<file path="src/rtl/serial_frame_receiver.sv">
`default_nettype none
// ============================================================================
//  Module      : serial_frame_receiver
//  Description : Rebuilds DATA_W-bit characters from an LSB-first serial
//                stream framed by a one-cycle sync strobe, buffers them in a
//                small FIFO and offers them over a valid/ready handshake.
//                Sticky flags report framing errors and FIFO overruns.
//  Revision    : 1.0 - initial release
// ============================================================================
module serial_frame_receiver #(
    parameter int DATA_W = 8,
    parameter int DEPTH  = 4,
    parameter int PTR_W  = 2
) (
    input  logic              clock,
    input  logic              reset,
    input  logic              serial_in,
    input  logic              frame_sync,
    output logic [DATA_W-1:0] char_out,
    output logic              char_valid,
    input  logic              char_ready,
    output logic              frame_error,
    output logic              overrun,
    input  logic              clear_flags,
    output logic [PTR_W:0]    fill_level
);

    localparam int             CNT_W      = (DATA_W > 1) ? $clog2(DATA_W) : 1;
    localparam logic [CNT_W-1:0] c_LAST_BIT = CNT_W'(DATA_W - 1);
    localparam logic [PTR_W:0]   c_FULL     = (PTR_W + 1)'(DEPTH);

    typedef enum logic [0:0] {
        ST_IDLE  = 1'b0,
        ST_SHIFT = 1'b1
    } state_t;

    state_t              r_state;
    state_t              w_state_next;
    logic [CNT_W-1:0]    r_bit_cnt;
    logic [CNT_W-1:0]    w_bit_cnt_next;
    logic [DATA_W-1:0]   r_shift;
    logic [DATA_W-1:0]   w_shift_next;
    logic [DATA_W-1:0]   w_push_char;
    logic                w_push;
    logic                w_frame_err_evt;

    logic [DATA_W-1:0]   r_mem [DEPTH];
    logic [PTR_W-1:0]    r_wr_ptr;
    logic [PTR_W-1:0]    r_rd_ptr;
    logic [PTR_W:0]      r_count;
    logic                w_pop;
    logic                w_full;
    logic                w_push_ok;
    logic                w_drop;

    // Deserialiser state register: FSM state, bit position and partial character
    always_ff @(posedge clock or posedge reset) begin
        if (reset) begin
            r_state   <= ST_IDLE;
            r_bit_cnt <= '0;
            r_shift   <= '0;
        end else begin
            r_state   <= w_state_next;
            r_bit_cnt <= w_bit_cnt_next;
            r_shift   <= w_shift_next;
        end
    end

    // Next-state logic: sample one bit per SHIFT cycle, push on the last bit,
    // and resynchronise on a strobe (error unless it lands on the last bit)
    always_comb begin
        w_state_next    = r_state;
        w_bit_cnt_next  = r_bit_cnt;
        w_shift_next    = r_shift;
        w_push_char     = r_shift;
        w_push          = 1'b0;
        w_frame_err_evt = 1'b0;
        w_push_char[r_bit_cnt] = serial_in;
        case (r_state)
            ST_IDLE: begin
                if (frame_sync) begin
                    w_state_next   = ST_SHIFT;
                    w_bit_cnt_next = '0;
                    w_shift_next   = '0;
                end
            end
            ST_SHIFT: begin
                if (r_bit_cnt == c_LAST_BIT) begin
                    // Final bit is always kept; a coincident strobe starts the next frame
                    w_push         = 1'b1;
                    w_shift_next   = '0;
                    w_bit_cnt_next = '0;
                    w_state_next   = frame_sync ? ST_SHIFT : ST_IDLE;
                end else if (frame_sync) begin
                    w_frame_err_evt = 1'b1;
                    w_shift_next    = '0;
                    w_bit_cnt_next  = '0;
                end else begin
                    w_shift_next   = w_push_char;
                    w_bit_cnt_next = r_bit_cnt + CNT_W'(1);
                end
            end
            default: begin
                w_state_next = ST_IDLE;
            end
        endcase
    end

    // Handshake decode; a full FIFO still accepts a push when it pops the same cycle
    assign w_pop     = (r_count != '0) && char_ready;
    assign w_full    = (r_count == c_FULL);
    assign w_push_ok = w_push && (!w_full || w_pop);
    assign w_drop    = w_push && w_full && !w_pop;

    // FIFO storage: write the completed character at the write pointer
    always_ff @(posedge clock or posedge reset) begin
        if (reset) begin
            for (int i = 0; i < DEPTH; i++) begin
                r_mem[PTR_W'(i)] <= '0;
            end
        end else if (w_push_ok) begin
            r_mem[r_wr_ptr] <= w_push_char;
        end
    end

    // FIFO pointers and occupancy; pointers wrap naturally modulo DEPTH
    always_ff @(posedge clock or posedge reset) begin
        if (reset) begin
            r_wr_ptr <= '0;
            r_rd_ptr <= '0;
            r_count  <= '0;
        end else begin
            if (w_push_ok) begin
                r_wr_ptr <= r_wr_ptr + PTR_W'(1);
            end
            if (w_pop) begin
                r_rd_ptr <= r_rd_ptr + PTR_W'(1);
            end
            case ({w_push_ok, w_pop})
                2'b10:   r_count <= r_count + (PTR_W + 1)'(1);
                2'b01:   r_count <= r_count - (PTR_W + 1)'(1);
                default: r_count <= r_count;
            endcase
        end
    end

    // Sticky error flags; a new event in the clearing cycle keeps the flag set
    always_ff @(posedge clock or posedge reset) begin
        if (reset) begin
            frame_error <= 1'b0;
            overrun     <= 1'b0;
        end else begin
            if (w_frame_err_evt) begin
                frame_error <= 1'b1;
            end else if (clear_flags) begin
                frame_error <= 1'b0;
            end
            if (w_drop) begin
                overrun <= 1'b1;
            end else if (clear_flags) begin
                overrun <= 1'b0;
            end
        end
    end

    assign char_out   = r_mem[r_rd_ptr];
    assign char_valid = (r_count != '0);
    assign fill_level = r_count;

endmodule
`default_nettype wire

</file>
<file path="config.mk">
export PLATFORM = asap7
export DESIGN_NAME = serial_frame_receiver
export DESIGN_NICKNAME = d
export VERILOG_FILES = /design/src/rtl/serial_frame_receiver.sv
export SDC_FILE = /design/constraint.sdc
export NUM_CORES = 1
export LEC_CHECK = 0
export BUFFER_PORTS_ARGS = -buffer_cell BUFx2_ASAP7_75t_R
export CAP_MARGIN = 20
export CORE_MARGIN = 1
export CORE_UTILIZATION = 57
export CORNER = WC
export CTS_BUF_LIST = BUFx16f_ASAP7_75t_R
export CTS_CLUSTER_DIAMETER = 50
export DETAILED_ROUTE_END_ITERATION = 8
export PLACE_DENSITY_LB_ADDON = 0.12
export SETUP_SLACK_MARGIN = 5.0
export SLEW_MARGIN = 5
export SYNTH_ARGS = -nofsm -noshare
export SYNTH_HDL_FRONTEND = slang
export SYNTH_SLANG_ARGS = --single-unit
</file>
<file path="constraint.sdc">
# times in ps, capacitances in fF
create_clock -name clock -period 790 [get_ports clock]
set_input_delay 118.5 -clock clock [delete_from_list [all_inputs] [get_ports clock]]
set_output_delay 118.5 -clock clock [all_outputs]
set_load 5 [all_outputs]
</file>
======== Yosys cells after proc, flatten, opt, wreduce, memory -nomap -nowiden ========
Cells that the tools add are included.
word-level totals
  flip-flop bits (word level) ............. 53
  input port bits ......................... 6
  output and inout bits ................... 14
  logic and storage cells ................. 73
operators by class
  $add $sub $neg .......................... 5
  magnitude comparators ................... 5
  equality and inequality tests ........... 5
  muxes and demuxes ....................... 28
  bitwise gates (word level) .............. 4
  reductions and logical operators ........ 14
operator list
  kind                   number
  $mux W8                6
  $bwmux W32             1
  $bmux W8 S2            1
  $demux W8 S2           1
  $pmux W8 S2            1
  $pmux W3 S2            2
  $mux W1                10
  $mux W3                3
  $bwmux W8              1
  $add A3 B1 Y3 const B  2
  $eq A3 B3 Y1 const B   2
  $ge A3 B3 Y1 const B   2
  $logic_and A1 B1 Y1    6
  $not A2 Y3             2
  $reduce_bool A2 Y1     3
  $add A2 B1 Y2 const B  2
  $lt A3 B4 Y1 const B   1
  $demux W1 S3           1
  $ge A3 B1 Y1 const B   1
  $lt A3 B1 Y1 const B   1
  $reduce_bool A3 Y1     1
  $sub A3 B1 Y3 const B  1
  $eq A2 B1 Y1 const B   1
  $eq A2 B2 Y1 const B   1
  other kinds (6)        8

======== Longest topological paths before layout ========
  depth in word-level cells ............... 8
  gate-level depth with buffers ........... 8
  gate-level depth less buffers ........... 5

======== Worst setup path before layout ========
Ideal clock, no wire load.
  path kind ............................... reg2reg
  start point ............................. register r_bit_cnt[2]
  end point ............................... register r_mem[18] (netlist name)
  library setup time ...................... 34.1 ps
  arrival time ............................ 404.5 ps
  required time ........................... 755.9 ps
  setup slack ............................. 351.4 ps
  cell stages (with the launch flop) ...... 9
  period minus slack after synthesis ...... 438.6 ps
  cell sequence ........................... DFFASRHQNx1 -> BUFx6f -> OR4x1 -> BUFx6f -> OR4x1 -> BUFx6f -> BUFx12f -> NAND2x1 -> OA21x2
on the way
  longest elaborated chain between the ends .. 6
  elaborated cells on any way between the ends .. 11
RTL lines
  element                                                             RTL line  RTL
  start, declared                                                     39        logic [CNT_W-1:0] r_bit_cnt;
  start signal, assigned                                              64        r_bit_cnt <= w_bit_cnt_next;
  $lt A3 B4 Y1 (implied by the code) or $ge A3 B1 Y1 (tied branches)  78        w_push_char[r_bit_cnt] = serial_in;
  $logic_and A1 B1 Y1 (implied by the code)                           78
  $mux W1 (implied by the code)                                       78
  $demux W1 S3                                                        78
  $bwmux W8                                                           78
  $bwmux W32                                                          122       r_mem[r_wr_ptr] <= w_push_char;
  end signal, assigned by index                                       122
  end, declared                                                       47        logic [DATA_W-1:0] r_mem [DEPTH];
Several ways; a longest one is shown, not always the timed one.
A chain may end at the register's enable or synchronous reset.

======== Worst setup path after layout ========
  start point ............................. register r_rd_ptr[0]
  end point ............................... output port char_out[5]
on the way
  longest elaborated chain between the ends .. 4
RTL lines
  element                                     RTL line  RTL
  start, declared                             49        logic [PTR_W-1:0] r_rd_ptr;
  start signal, assigned                      137       r_rd_ptr <= r_rd_ptr + PTR_W'(1);
  $not A2 Y3 (implied by the code)            166       assign char_out = r_mem[r_rd_ptr];
  $bmux W8 S2                                 166
  $mux W8 (implied by the code) (2 in a row)  166
  end, declared                               19        output logic [DATA_W-1:0] char_out,
No other way between the ends. The select of a mux whose other input is x is not followed.

==> out/metrics.csv <==
metric,value,unit
status,"complete, no violations",
path_clk_slew,18,ps
p_seq_frac,0.331,
crit_top_cell,BUFx2,
crit_fanout,34,
clockRootBuffer,BUFx16f,
num_vias,2597,
wl_per_cell,1.63,um
initial_core_util,0.578,
reg2reg_setup_slack,263,ps
post_synth_inst_count,301,
ir_worst_vdd,1.42,mV
finalSetupTns,0,ps
hold_depth,2,
leakage,0.469,uW
row_count,31,
drc,0,
p_int,122,uW
slowest_delay,116,ps
required,672,ps
final_hold_viol_count,0,
htreeDepth,2,
fmax,1820,MHz
cts_sinks,53,
grt_overflow,0,
ys_ff_latch,53,
dp_hpwl,447,um
fin_crit_sh,0.697,
r2r_start,r_state$_DFF_PP0_,
dieArea,109,sq um
core_area,70.5,sq um
clockPowerShare,0.345,
postCtsSetupBuffers,0,
critPathCaptureType,primary output,
yosysWarningCount,2,
vias_per_cell,6.53,
setup_viol,0,
max_slew_margin,0.227,
final_common_cell,NAND2x1,
fin_util,0.633,
period_needed,550,ps
numCtsBuffers,5,
die_h,10.5,um
post_cts_resized,0,
path_buf_inv,2,
final_cell_mix,"NAND2x1 (44), INVx1 (40), DFFASRHQNx1 (37), TIEHIx1 (37), OA21x2 (36)",
gp_congestion,0.527,
hold_path.class,input pin to flip-flop,
grt_max_degree,38,
grt_first_pass_wirelength,1.08,mm
finClkSkew,4.59,ps
path_delay_family,buffers and inverters,
final_nets,341,
die_x,10.5,um
fin_cells,398,
crit_slowest_cell,BUFx2,
r2r-end,r_mem[2]$_DFFE_PP_,
clkLatencyLatePin,57,ps
cap_violations,0,
seq_area_frac_synth,0.459,
track_usage,0.0753,
diodes,0,
totalWireLength,650,um
cts_tree,done,
synth.avg_cell_area,0.135,sq um
crit_type,flip-flop to primary output,
swShare,0.344,
reg2regPathDepth,4,
power_density,4180,mW/mm^2
syn_to_final_growth,9.55,%
dp_cells,390,
cp.arrival,432,ps
synth_area_leaders,"DFFASRHQNx1 (34%), DFFHQNx1 (11%), NAND2x1 (9.4%)",
holdPathEnd,overrun$_DFFE_PP0P_,
hold_buffers,0,
tightestPinTransition,247,ps
ioPinCount,20,
netlist_area,40.8,sq um
drive_gt1_frac,0.253,
cp-start-kind,flip-flop,
nFillCells,392,
synth_top_area_frac,0.344,
p_comb_frac,0.323,
antenna_left,0,
ys_types,29,
power_switching,64.2,uW
clockBufferDepth,2,
port_buffers,19,
first_iter_violations,43,
grt_pass1_vias,2358,
yosys.area.top_type,DFFASRHQNx1,
min_from,clear_flags,
cp_cell_sequence,BUFx2 > NAND2x1 > OA211x2 > AO21x1 > BUFx2,
firstDrtPassIters,3,
rsz0062_at_grt,no,
slew_violations,0,
-- worst register-to-register path, stage by stage (launching register included) --
cell and delay, ps:
DFFASRHQNx1 137, OR4x1 117, OR5x1 165, NAND2x1 47
OA21x2 39
-- state kept, by name, summed over array words and instances, names as in the netlist --
name         flops
r_rd_ptr         2
fill_level       3
r_state          1
overrun          1
r_shift          8
r_bit_cnt        3
frame_error      1
r_wr_ptr         2
r_mem           32
-- worst max-delay path by stage --
| stage | depth (start not counted) | slack [ps] | end | startpoint |
|---|---|---|---|---|
| finish | 5 | 240 | char_out[5] | r_rd_ptr[0]$_DFFE_PP0P_ |
| detailed placement | 4 | 269 | r_mem[2]$_DFFE_PP_ | r_state$_DFF_PP0_ |
| CTS | 4 | 240 | char_out[5] | r_rd_ptr[1]$_DFFE_PP0P_ |
| global placement | 4 | 274 | r_mem[2]$_DFFE_PP_ | r_bit_cnt[2]$_DFFE_PP0P_ |
| global route | 5 | 222 | char_out[4] | r_rd_ptr[0]$_DFFE_PP0P_ |
| floorplan | 8 | 351 | r_mem[18]$_DFFE_PP0P_ | r_bit_cnt[2]$_DFFE_PP0P_ |
-- cell families (layout without fill, tap and decap cells) --
kind of cell,after synthesis,in the layout,share of synthesized area
AO/OA/AOI/OAI,82,82,0.204
flip-flops,53,53,0.459
other,1,37,0.00107
AND/OR/NAND/NOR,88,88,0.193
XOR/XNOR,6,6,0.0236
buffers and inverters,71,70,0.119
-- cells in the mapped netlist, drive strengths merged --
cell type / n
DFFHQN: 16
AND3: 10
AO32: 8
OR3: 7
AND4: 3
OR5: 2
AO21: 27
OR4: 3
OA211: 8
AND2: 2
NAND2: 44
OA21: 36
XOR2: 2
XNOR2: 4
DFFASRHQN: 37
NOR2: 16
OR2: 1
INV: 42
BUF: 29
OAI22: 1
AO221: 1
TIEHI: 1
AOI21: 1
-- layer usage --
metal	routed length [um]	vias up	track usage
M1	-	1005	-
M5	12	0	0.0164
M7	0	-	0
M2	265	1465	0.171
M3	329	109	0.159
M6	0	0	0
M4	42	18	0.0187
-- cell type report --
class | count | area, sq um | area share
clock buffer | 6 | 1.92 | 0.0431
inverter | 42 | 1.87 | 0.0418
tap | 62 | 1.81 | 0.0405
tie | 37 | 1.62 | 0.0363
timing repair buffer | 20 | 1.46 | 0.0327
sequential | 53 | 18.7 | 0.419
clock inverter | 2 | 0.131 | 0.00294
multi-input combinational | 176 | 17.1 | 0.384
-- power by group through the flow --
stage | clock (uW) | combinational (uW) | sequential, uW
after floorplan | 0 | 56.6 | 58.6
after global routing | 66.7 | 63.2 | 62.4
after CTS | 65.2 | 60.7 | 61.9
final | 64.5 | 60.4 | 61.9
after detailed placement | 0 | 60.5 | 62.8
after global placement | 0 | 60.2 | 62.7
-- stage by stage --
step / worst slack [ps] / hold WS, ps / power (uW) / instance area, sq um
floorplan: 351 / 78.8 / 115 / 42.3
global placement: 274 / 82.3 / 123 / 42.6
detailed placement: 269 / 83.4 / 123 / 42.6
CTS: 240 / 74.6 / 188 / 44.6
global route: 222 / 75.7 / 192 / 44.6
finish: 240 / 74.9 / 187 / 44.6
No activity file was read; power rests on OpenSTA's default activity.
